### src/rtl/serial_adder_pkg.sv
// serial_adder_pkg
//   Shared definitions for the bit-serial adder slice.
//   state_t : controller state encoding (IDLE, RUN).
package serial_adder_pkg;

   typedef enum logic {
      IDLE = 1'b0,
      RUN  = 1'b1
   } state_t;

endpackage

### src/rtl/serial_adder_if.sv
// serial_adder_if
//   Request/result bundle for serial_adder.
//   start, a, b           : request side, driven by the master
//   busy, done, sum, cout : status/result side, driven by the adder (slave)
interface serial_adder_if #(
   parameter int N = 8
);
   logic         start;
   logic [N-1:0] a;
   logic [N-1:0] b;
   logic         busy;
   logic         done;
   logic [N-1:0] sum;
   logic         cout;

   modport master (
      output start, a, b,
      input  busy, done, sum, cout
   );

   modport slave (
      input  start, a, b,
      output busy, done, sum, cout
   );
endinterface

### src/rtl/serial_adder_full_adder.sv
// full_adder
//   One-bit full adder built from two half-adder stages and an OR.
//   a, b, cin : addend bits and carry in
//   s, co     : sum bit and carry out
module full_adder (
   input  logic a,
   input  logic b,
   input  logic cin,
   output logic s,
   output logic co
);
   logic p1;
   logic g1;
   logic g2;

   // first half adder: a + b
   assign p1 = a ^ b;
   assign g1 = a & b;

   // second half adder: partial sum + cin
   assign s  = p1 ^ cin;
   assign g2 = p1 & cin;

   assign co = g1 | g2;
endmodule

### src/rtl/serial_adder.sv
// serial_adder
//   Bit-serial N-bit unsigned adder, LSB first, one bit per clock through a
//   single full_adder with the carry held in a flip-flop. Result is loaded in
//   parallel with a one-cycle done pulse, N clocks after the accepted start.
//   clk   : rising-edge clock
//   rst_n : asynchronous active-low reset
//   bus   : serial_adder_if slave (start/a/b in, busy/done/sum/cout out)
//
//   state | meaning
//   ------+-------------------------------------------------------------
//   IDLE  | waiting for start; sum/cout hold the last completed result
//   RUN   | one bit per edge; completion edge loads sum/cout, pulses done
module serial_adder
   import serial_adder_pkg::*;
#(
   parameter int N = 8
) (
   input  logic            clk,
   input  logic            rst_n,
   serial_adder_if.slave   bus
);
   localparam int              CNT_W = $clog2(N);
   localparam logic [CNT_W-1:0] LAST = CNT_W'(N - 1);

   state_t           state;
   logic [N-1:0]     sa;
   logic [N-1:0]     sb;
   logic [N-1:0]     sum_q;
   logic [CNT_W-1:0] cnt;
   logic             carry;
   logic             busy_q;
   logic             done_q;
   logic             cout_q;
   logic             fa_s;
   logic             fa_co;

   full_adder u_fa (
      .a   (sa[0]),
      .b   (sb[0]),
      .cin (carry),
      .s   (fa_s),
      .co  (fa_co)
   );

   // The bit of sa consumed each edge frees its MSB, so sa doubles as the
   // sum shift register: after N shifts it holds the completed sum.
   always_ff @(posedge clk or negedge rst_n) begin
      if (!rst_n) begin
         state  <= IDLE;
         sa     <= '0;
         sb     <= '0;
         sum_q  <= '0;
         cnt    <= '0;
         carry  <= 1'b0;
         busy_q <= 1'b0;
         done_q <= 1'b0;
         cout_q <= 1'b0;
      end else begin
         done_q <= 1'b0;
         case (state)
            IDLE: begin
               if (bus.start) begin
                  sa     <= bus.a;
                  sb     <= bus.b;
                  carry  <= 1'b0;
                  cnt    <= '0;
                  busy_q <= 1'b1;
                  state  <= RUN;
               end
            end
            RUN: begin
               sa    <= {fa_s, sa[N-1:1]};
               sb    <= {1'b0, sb[N-1:1]};
               carry <= fa_co;
               cnt   <= cnt + 1'b1;
               if (cnt == LAST) begin
                  sum_q  <= {fa_s, sa[N-1:1]};
                  cout_q <= fa_co;
                  done_q <= 1'b1;
                  busy_q <= 1'b0;
                  cnt    <= '0;
                  state  <= IDLE;
               end
            end
            default: state <= IDLE;
         endcase
      end
   end

   assign bus.busy = busy_q;
   assign bus.done = done_q;
   assign bus.sum  = sum_q;
   assign bus.cout = cout_q;
endmodule

### src/flat_wrapper.sv
// flat-port wrapper written by rule: the top's interface ports become plain ports
module serial_adder_flat import serial_adder_pkg::*;
#(
   parameter int N = 8
)
  (clk, rst_n, bus_start, bus_a, bus_b, bus_busy, bus_done, bus_sum, bus_cout);
  serial_adder_if #(.N(N)) bus_i ();
  input  logic clk;
  input  logic rst_n;
  input wire logic [$bits(bus_i.start)-1:0] bus_start;
  input wire logic [$bits(bus_i.a)-1:0] bus_a;
  input wire logic [$bits(bus_i.b)-1:0] bus_b;
  output wire logic [$bits(bus_i.busy)-1:0] bus_busy;
  output wire logic [$bits(bus_i.done)-1:0] bus_done;
  output wire logic [$bits(bus_i.sum)-1:0] bus_sum;
  output wire logic [$bits(bus_i.cout)-1:0] bus_cout;
  assign bus_i.start = bus_start;
  assign bus_i.a = bus_a;
  assign bus_i.b = bus_b;
  assign bus_busy = bus_i.busy;
  assign bus_done = bus_i.done;
  assign bus_sum = bus_i.sum;
  assign bus_cout = bus_i.cout;
  serial_adder #(.N(N)) u_core (.clk(clk), .rst_n(rst_n), .bus(bus_i));
endmodule
### config.mk
export PLATFORM = ihp-sg13g2
export DESIGN_NAME = serial_adder_flat
export DESIGN_NICKNAME = d
export VERILOG_FILES = /design/src/rtl/serial_adder_pkg.sv /design/src/rtl/serial_adder_if.sv /design/src/rtl/serial_adder_full_adder.sv /design/src/rtl/serial_adder.sv /design/src/flat_wrapper.sv
export SDC_FILE = /design/constraint.sdc
export NUM_CORES = 1
export LEC_CHECK = 0
export ABC_CLOCK_PERIOD_IN_PS = 800
export BUFFER_PORTS_ARGS = -buffer_cell sg13g2_buf_2
export CORE_UTILIZATION = 45
export CTS_BUF_LIST = sg13g2_buf_8
export DETAILED_ROUTE_END_ITERATION = 16
export GPL_TIMING_DRIVEN = 0
export PLACE_DENSITY = 0.8
export SYNTH_ARGS = -nofsm -noshare
export SYNTH_HDL_FRONTEND = slang
export SYNTH_SLANG_ARGS = --single-unit
### constraint.sdc
create_clock -name clk -period 0.8 [get_ports clk]
set_input_delay 0.08 -clock clk [delete_from_list [all_inputs] [get_ports clk]]
set_output_delay 0.08 -clock clk [all_outputs]
set_load 0.005 [all_outputs]
==> results of run 1 <==
[registers in the layout, indices dropped and copies added (netlist names)]
register and count:
u_core.sb 8, u_core.sa 8, u_core.carry 1, u_core.bus.cout 1, u_core.bus.done 1, u_core.bus.busy 1, u_core.state 1, u_core.cnt 3
u_core.bus.sum 8
[cell usage after synthesis, drive strengths merged (2+ instances only)]
cell,number,area share (%)
buf,8,3.3
o21ai,20,7.0
inv,6,1.3
xnor2,2,1.1
a22oi,2,0.84
nand2,20,5.6
a21oi,15,5.3
dfrbpq,32,61
and2,14,4.9
mux2,10,7.0
xor2,2,1.1
[routing by layer]
layer | share of wire (%) | GRT usage [%] | wire length [um] | up-vias
Metal1 | - | - | - | 602
Metal2 | 57 | 15.3 | 2730 | 511
Metal4 | 1.6 | 0 | 78 | 0
Metal5 | 0 | 0 | 0 | -
Metal3 | 41 | 8.60 | 1950 | 10
[layout make-up]
type | count | area (um^2)
multi-input combinational | 89 | 891
fill | 289 | 2100
clock buffer | 9 | 212
sequential | 32 | 1570
timing repair buffer | 52 | 535
buffer | 7 | 63.5
inverter | 6 | 34.5
[placed cells by master (no fill, tap or decap)]
cell and count:
dfrbpq_1 28, inv_2 1, nor2_1 1, nand2_1 20, buf_16 1, buf_4 3, a22oi_1 2, inv_1 5
nand3_1 1, nand4_1 1, o21ai_1 20, a21o_1 1, a21oi_1 15, mux2_1 10, buf_2 34, and2_1 14
buf_8 12, buf_1 18, xor2_1 2, dfrbpq_2 4, xnor2_1 2
[final timing paths]
| kind | to | slack [ns] | cells past startpoint |
|---|---|---|---|
| worst max-delay path | u_core.bus.sum[0] | -0.009 | 4 |
| min in group asynchronous | u_core.sa[7] | 0.22 | 2 |
| worst max register to register | u_core.bus.sum[0] | -0.009 | 4 |
| worst min-delay path | u_core.sb[7] | 0.09 | 3 |
| max in group asynchronous | u_core.bus.sum[6] | 0.28 | 3 |
| worst min register to register | u_core.bus.cout | 0.28 | 2 |
[worst register-to-register path, delay by kind of cell, from the launching register on]
| family | cells | stage delay (ns) |
|---|---|---|
| buffers and inverters | 2 | 0.21 |
| and+or+nand+nor | 1 | 0.15 |
| muxes | 1 | 0.13 |
| DFF | 1 | 0.20 |
[cell families (layout without fill, tap and decap cells)]
| kind of cell | Yosys count | count (layout) | synth area share [%] |
|---|---|---|---|
| buffers and inverters | 14 | 74 | 4.58 |
| AO/OA/AOI/OAI | 38 | 38 | 13.7 |
| XOR/XNOR | 4 | 4 | 2.25 |
| AND/OR/NAND/NOR | 37 | 37 | 11.6 |
| flip-flops | 32 | 32 | 60.8 |
| multiplexers | 10 | 10 | 7.04 |
[where the power goes]
part           switching (uW)  internal [uW]
Sequential                287           3170
Clock                     423            823
Combinational             709            870
Total                    1420           4860
[what timing repair did]
action	CTS	global route
gates resized for setup	14	11
setup endpoints to repair	18	21
endpoints found under the hold margin	0	0
pin swaps	1	2
setup buffers	6	6
[stage by stage]
stage | power (uW) | cells | utilization [%] | hold WS (ns)
after floorplan | 4250 | 135 | - | 0.177
after global placement | 4660 | 164 | 52.5 | 0.261
after detailed placement | 4790 | 176 | 54.1 | 0.265
after CTS | 6230 | 191 | 60.1 | 0.0864
after global routing | 6600 | 195 | 61.2 | 0.0864
final | 6280 | 195 | 61.2 | 0.0923
==> metrics.cfg, run 1 <==
[run_status]
outcome=finished with violations
violations=negative setup slack

[timing]
clock_skew_ns=0.00182
finalCritPeriodShare_pct=101
worst_pin_slew_ns=0.248
maxSlewHeadroom_pct=90.1
tns_ns=-0.0256
max_freq_ghz=1.24
slew_viol_final=0
rsz0062_at_grt=true
min_period_ns=0.809
setup_viol=3
drv_fanout=0
finalHoldViolCount=0
worst_slack_ns=-0.00939

[critical_path]
cp_top_family=buffers and inverters
worst-path-max-fanout=3
crit_buf_inv=2
startpoint=u_core.cnt[2]
arrival_ns=0.85
critPathMaxStageDelay_ns=0.20
critPathKind=register to register
required_ns=0.84
critPathSlowestCell=dfrbpq_2
worstReg2RegStart=u_core.cnt[2]
start_kind=register
cp_cell_sequence=nand4_1 > buf_4 > buf_2 > mux2_1
end_kind=register

[min_path]
holdCritStartpoint=bus_b[7]
hold_class=primary input to register

[pwr]
ir_drop_uv=11400
power_density_nw_per_um2=1900
p_leak_uw=0.153

[die]
coreArea_um2=5410
std_cell_rows=19
start_util_pct=47.6
well_tap_count=0
die_height_um=111
pin_count=30
dieArea_um2=12200
die_width_um=111

[clocking]
htreeDepth=3
clk_path_buf_depth=2
hold_buffers=0
clk_latency_ns=0.16
cts.sinks=32
path_clk_slew_ns=0.02
root_buffer=buf_8
cts_tree=built
cts_buffers=9

[global_route]
grt_pass1_wl_um=7530
grt_max_degree=9
grt_overflow_total=0
grt_usage_pct=5.75
grt_pass1_vias=1171
antenna_found_initial=0

[finish]
nets=216
antennaDiodeCount=0
design_area_um2=3310
area_delta_synth_final_pct=28.5
drive_above_1_share_pct=28.2

[synthesis]
ys_ff_latch=32
synth.distinct_cells=18
synth_nets=154
yosysWarnings=1
synth.avg_cell_area_um2=19.1
yosysSeqAreaShare_pct=60.8
ys.flop_type=dfrbpq_1
synthCells=135
mappedNetlistArea_um2=2580

[drt]
ant_nets=0
first_iter_violations=71
drtPass1Iterations=4
routed_via_density=5.76
drc=0
wl_um=4760
num_vias=1123
wl_per_cell_um=24.4

[place]
place.gp.congestion=0.487
hpwl_um=3540
io_buffers=29
placed_cell_area_um2=2930
pre_cts_slack_ns=-0.269

[run]
drv_cap=0

Note: power is estimated with default switching activity, not from simulation.
==> run 2: changes to the inputs <==
--- a/config.mk
+++ b/config.mk
@@ -12,6 +12,7 @@
 export DETAILED_ROUTE_END_ITERATION = 16
 export GPL_TIMING_DRIVEN = 0
 export PLACE_DENSITY = 0.8
+export RECOVER_POWER = 100
 export SYNTH_ARGS = -nofsm -noshare
 export SYNTH_HDL_FRONTEND = slang
 export SYNTH_SLANG_ARGS = --single-unit
==> run 2 against run 1 <==
The run still ends with negative setup slack unresolved. Cell count unchanged. Clock power about the same. Sequential share of layout area increased by 0.29 points. Wire length decreased by 0.36%. Die area unchanged. Cell area decreased by 0.60%. Via count about the same. Global-route usage unchanged. Utilization decreased by 0.37 points. Count of clock-buffer cells in the layout unchanged. Total power decreased by 0.70%. Worst hold slack about the same.
==> metrics.cfg, run 2 (synthesis gave the netlist of run 1 again) <==
[timing]
finalHoldViolCount=0  ; unchanged
setup_viol=3  ; unchanged
rsz0062_at_grt=true
min_period_ns=0.811  ; +0.00113 ns
worst_pin_slew_ns=0.249  ; +0.000711 ns
worst_slack_ns=-0.0105  ; -0.00113 ns
finalCritPeriodShare_pct=101  ; +0.14 points
drv_fanout=0  ; unchanged
maxSlewHeadroom_pct=90.1  ; about the same
hold_slack_ns=0.0923  ; +0.000000500 ns
slew_viol_final=0  ; unchanged
tns_ns=-0.0275  ; -0.00192 ns
max_freq_ghz=1.23  ; -0.14%
clock_skew_ns=0.00183  ; +0.0000142 ns

[critical_path]
critPathMaxStageDelay_ns=0.20  ; about the same
worst-path-max-fanout=3  ; unchanged
cp.depth=4  ; unchanged
r2r_cells=4  ; unchanged
critPathSlowestCell=dfrbpq_2
critPathKind=register to register
end_kind=register
required_ns=0.84  ; about the same
start_kind=register
crit_buf_inv=2  ; unchanged
cp_top_family=buffers and inverters
arrival_ns=0.86  ; about the same
cp_cell_sequence=nand4_1 > buf_4 > buf_2 > mux2_1

[drt]
drt-metal2-wl_um=2740  ; +0.26%
routed_via_density=5.75  ; about the same
wl_metal3_um=1930  ; -0.72%
first_iter_violations=64  ; -9.9%
dr_wl_metal4_um=68  ; -13%
wl_um=4740  ; -0.36%
wl_per_cell_um=24.3  ; -0.36%
drc=0  ; unchanged
num_vias=1122  ; -0.089%
drtPass1Iterations=4  ; unchanged
ant_nets=0  ; unchanged

[pwr]
p_leak_uw=0.153  ; about the same
power_density_nw_per_um2=1890  ; about the same
ir_drop_uv=11400  ; about the same

[clocking]
cts_tree=built
clk_latency_ns=0.16  ; about the same
cts.sinks=32  ; unchanged
cts_buffers=9  ; unchanged
root_buffer=buf_8
clk_path_buf_depth=2  ; unchanged
htreeDepth=3  ; unchanged
path_clk_slew_ns=0.02  ; about the same
hold_buffers=0  ; unchanged

[run_status]
outcome=finished with violations
violations=negative setup slack

[run]
drv_cap=0  ; unchanged

[finish]
antennaDiodeCount=0  ; unchanged
final_common_cell=buf_1
area_delta_synth_final_pct=27.7
final_cell_count_no_fill=195  ; unchanged
drive_above_1_share_pct=22.6  ; -5.6 points
final_cell_mix=buf_1 (29), dfrbpq_1 (28), buf_2 (23), o21ai_1 (20), nand2_1 (20)
nets=216  ; unchanged

[die]
die_height_um=111  ; unchanged
dieArea_um2=12200  ; unchanged
coreArea_um2=5410  ; unchanged
start_util_pct=47.6  ; unchanged
std_cell_rows=19  ; unchanged
well_tap_count=0  ; unchanged
pin_count=30  ; unchanged
die_width_um=111  ; unchanged

[global_route]
grt_pass1_wl_um=7530  ; unchanged
grt_overflow_total=0  ; unchanged
grt_pass1_vias=1171  ; unchanged
grt_max_degree=9  ; unchanged
antenna_found_initial=0  ; unchanged
grt_usage_pct=5.75  ; unchanged

[min_path]
hold_class=primary input to register
hold_depth=3  ; unchanged

[place]
pre_cts_slack_ns=-0.269  ; unchanged
io_buffers=29  ; unchanged
dp_cells=176  ; unchanged
hpwl_um=3540  ; unchanged
place.gp.congestion=0.487  ; unchanged

## run 2: changes by cell type in the layout (fill, tap and decap cells not counted)
cell | before | now
buf_1 | 18 | 29
buf_2 | 34 | 23
## run 2: worst min-delay path, stage by stage
cell,delay [ns]
buf_2,0.06
nand2_1,0.03
a21oi_1,0.05
## run 2: per-stage QoR
| stage | cell area [um^2] | utilization (%) | total power, uW |
|---|---|---|---|
| after floorplan | 2580 | - | 4250 |
| after global placement | 2840 | 52.5 | 4660 |
| after detailed placement | 2930 | 54.1 | 4790 |
| after CTS | 3250 | 60.1 | 6230 |
| after global routing | 3290 | 60.8 | 6550 |
| final | 3290 | 60.8 | 6240 |
## run 2: power breakdown
part           internal, uW  switching, uW  total [uW]
Combinational           830            709        1540
Clock                   823            424        1250
Sequential             3170            284        3450
Total                  4820           1420        6240
## run 2: area by class of cell
type	instances	area, um^2
Timing Repair Buffer	52	515
Clock buffer	9	212
Inverter	6	34.5
Multi-Input combinational cell	89	891
Buffer	7	63.5
Fill cell	292	2120
Sequential cell	32	1570
## run 2: final timing paths
kind	slack, ns	from	endpoint
setup reg to reg	-0.01	u_core.cnt[2]	u_core.bus.sum[0]
setup / recovery	-0.01	u_core.cnt[2]	u_core.bus.sum[0]
hold / removal	0.09	bus_b[7]	u_core.sb[7]
min in group asynchronous	0.24	rst_n	u_core.sa[7]
hold reg to reg	0.28	u_core.bus.cout	u_core.bus.cout
max in group asynchronous	0.26	rst_n	u_core.bus.sum[6]
## run 2: timing repair
item	CTS	global route
setup buffers	6	6
pin swaps	1	2
resized for setup	14	11
setup endpoints to repair	18	21
## run 2: layer usage
layer   track usage (%)  share of wire [%]  vias up
Metal1                -                  -      602
Metal2             15.3                 58      512
Metal3             8.60                 41        8
Metal4                0                1.4        0
Metal5                0                  0        -
==> run 3: changes to the inputs <==
--- a/config.mk
+++ b/config.mk
@@ -6,11 +6,12 @@
 export NUM_CORES = 1
 export LEC_CHECK = 0
 export ABC_CLOCK_PERIOD_IN_PS = 800
-export BUFFER_PORTS_ARGS = -buffer_cell sg13g2_buf_2
+export BUFFER_PORTS_ARGS = -buffer_cell sg13g2_buf_1
 export CORE_UTILIZATION = 45
 export CTS_BUF_LIST = sg13g2_buf_8
 export DETAILED_ROUTE_END_ITERATION = 16
 export GPL_TIMING_DRIVEN = 0
+export HOLD_SLACK_MARGIN = 0.02
 export PLACE_DENSITY = 0.8
 export RECOVER_POWER = 100
 export SYNTH_ARGS = -nofsm -noshare
==> run 3 against run 2 <==
The flow still finishes with violations (negative setup slack). Fmax is 1.7% lower. First-iteration DRC count increased by 7.8%. Die area unchanged. Setup slack lost 0.014 ns. Sequential power about the same. Register-to-register slack about the same. Largest cell class unchanged. Highest routed layer unchanged.
==> metrics.cfg, run 3 (synthesis gave the netlist of run 1 again) <==
[run_status]
outcome=finished with violations
violations=negative setup slack

[pwr]
power_density_nw_per_um2=1910  ; +0.99%
ir_drop_uv=19100  ; +68%
p_total_uw=6270  ; +0.60%
p_leak_uw=0.156  ; +1.8%

[critical_path]
crit_buf_inv=2  ; unchanged
end_kind=register
reg2reg_slack_ns=-0.02  ; about the same
r2r_cells=4  ; unchanged
arrival_ns=0.87  ; about the same
cp_top_family=buffers and inverters
cp.depth=4  ; unchanged
critPathMaxStageDelay_ns=0.18  ; -0.02 ns
cp_cell_sequence=nand4_1 > buf_4 > buf_16 > mux2_1
critPathKind=register to register
worst-path-max-fanout=8  ; +5
critPathSlowestCell=dfrbpq_2
worstReg2RegStart=u_core.cnt[2]
start_kind=register
reg2reg_to=u_core.bus.sum[2]
required_ns=0.85  ; about the same

[clocking]
htreeDepth=3  ; unchanged
cts_buffers=9  ; unchanged
hold_buffers=0  ; unchanged
path_clk_slew_ns=0.03  ; about the same
cts.sinks=32  ; unchanged
root_buffer=buf_8
cts_tree=built
clk_latency_ns=0.17  ; about the same
clk_path_buf_depth=2  ; unchanged

[min_path]
hold_class=primary input to register
worstHoldEndpoint=u_core.sb[7]
hold_depth=3  ; unchanged
holdCritStartpoint=bus_b[7]

[finish]
final_cell_mix=buf_1 (46), dfrbpq_1 (28), o21ai_1 (20), nand2_1 (20), a21oi_1 (15)
design_area_um2=3280  ; -0.39%
antennaDiodeCount=0  ; unchanged
drive_above_1_share_pct=14.3  ; -8.3 points
final_cell_count_no_fill=196  ; +0.51%
multi_input_area_um2=891  ; unchanged
final_common_cell=buf_1
fin_util_pct=60.6  ; -0.23 points
fillCellCount=290  ; -0.68%
nets=217  ; +0.46%
area_delta_synth_final_pct=27.3
regArea_um2=1570  ; unchanged

[die]
die_width_um=111  ; unchanged
pin_count=30  ; unchanged
start_util_pct=47.6  ; unchanged
die_height_um=111  ; unchanged
dieArea_um2=12200  ; unchanged
well_tap_count=0  ; unchanged
std_cell_rows=19  ; unchanged
coreArea_um2=5410  ; unchanged

[place]
placed_cell_area_um2=2870  ; -1.8%
io_buffers=29  ; unchanged
place.gp.congestion=0.487  ; about the same
hpwl_um=3510  ; -0.68%
dp_cells=176  ; unchanged

[global_route]
grt_usage_pct=5.84  ; +0.084 points
grt_pass1_vias=1208  ; +3.2%
grt_overflow_total=0  ; unchanged
grt_max_degree=9  ; unchanged
antenna_found_initial=0  ; unchanged
grt_pass1_wl_um=7680  ; +1.9%

[timing]
drv_fanout=0  ; unchanged
clock_skew_ns=0.00416  ; +0.00233 ns
rsz0062_at_grt=true
worst_pin_slew_ns=0.243  ; -0.00600 ns
slew_viol_final=0  ; unchanged
finalHoldViolCount=0  ; unchanged
finalCritPeriodShare_pct=103  ; +1.8 points
setup_viol=6  ; +3
tns_ns=-0.0849  ; -0.0574 ns
min_period_ns=0.825  ; +0.0143 ns
maxSlewHeadroom_pct=90.3  ; +0.24 points
worst_slack_ns=-0.0248  ; -0.0143 ns
max_freq_ghz=1.21  ; -1.7%

[drt]
num_vias=1146  ; +2.1%
drc=0  ; unchanged
routed_via_density=5.85  ; +1.6%
wl_um=4860  ; +2.4%
ant_nets=0  ; unchanged
first_iter_violations=69  ; +7.8%
wl_per_cell_um=24.8  ; +1.9%
drtPass1Iterations=4  ; unchanged

[run]
drv_cap=0  ; unchanged

run 3: power breakdown:
group	internal (uW)	total (uW)	switching, uW
registers	3170	3430	264
clock network	823	1260	437
logic	844	1580	739
total	4830	6270	1440
run 3: repair_timing:
item,in CTS,in global routing
resized for setup,12,16
pin swaps,2,2
setup buffers,5,8
endpoints found under the setup margin,20,19
run 3: through the flow:
step | hold WS, ns | worst slack [ns]
after global routing | 0.0897 | -0.0729
after global placement | 0.256 | -0.247
after floorplan | 0.177 | 0.0121
after CTS | 0.0825 | -0.0800
final | 0.0886 | -0.0248
after detailed placement | 0.269 | -0.277
run 3: metal layers:
| layer | wire [um] | track usage (%) | vias up |
|---|---|---|---|
| Metal5 | 0 | 0 | - |
| Metal4 | 136 | 0.157 | 0 |
| Metal3 | 1980 | 8.48 | 32 |
| Metal2 | 2740 | 15.7 | 507 |
| Metal1 | - | - | 607 |
run 3: how the worst max path moves through the flow:
stage | startpoint | to | slack [ns]
finish | u_core.cnt[2] | u_core.bus.sum[2] | -0.02
global route | u_core.cnt[2] | u_core.bus.sum[2] | -0.07
CTS | u_core.state | u_core.bus.sum[2] | -0.08
detailed placement | bus_start | u_core.sb[3] | -0.28
global placement | rst_n | u_core.sb[2] | -0.25
floorplan | u_core.state | u_core.bus.sum[0] | 0.01
run 3: cell type report:
class                      count  area share, %
buffer                         7           1.88
clock buffer                   9           6.47
inverter                       6           1.05
multi-input combinational     89           27.2
sequential                    32           48.0
timing repair buffer          53           15.4
run 3: tightest hold or removal path, delay by kind of cell:
family          cells  cell delay, ns
buf+inv             1            0.05
compound gates      1            0.05
simple gates        1            0.04
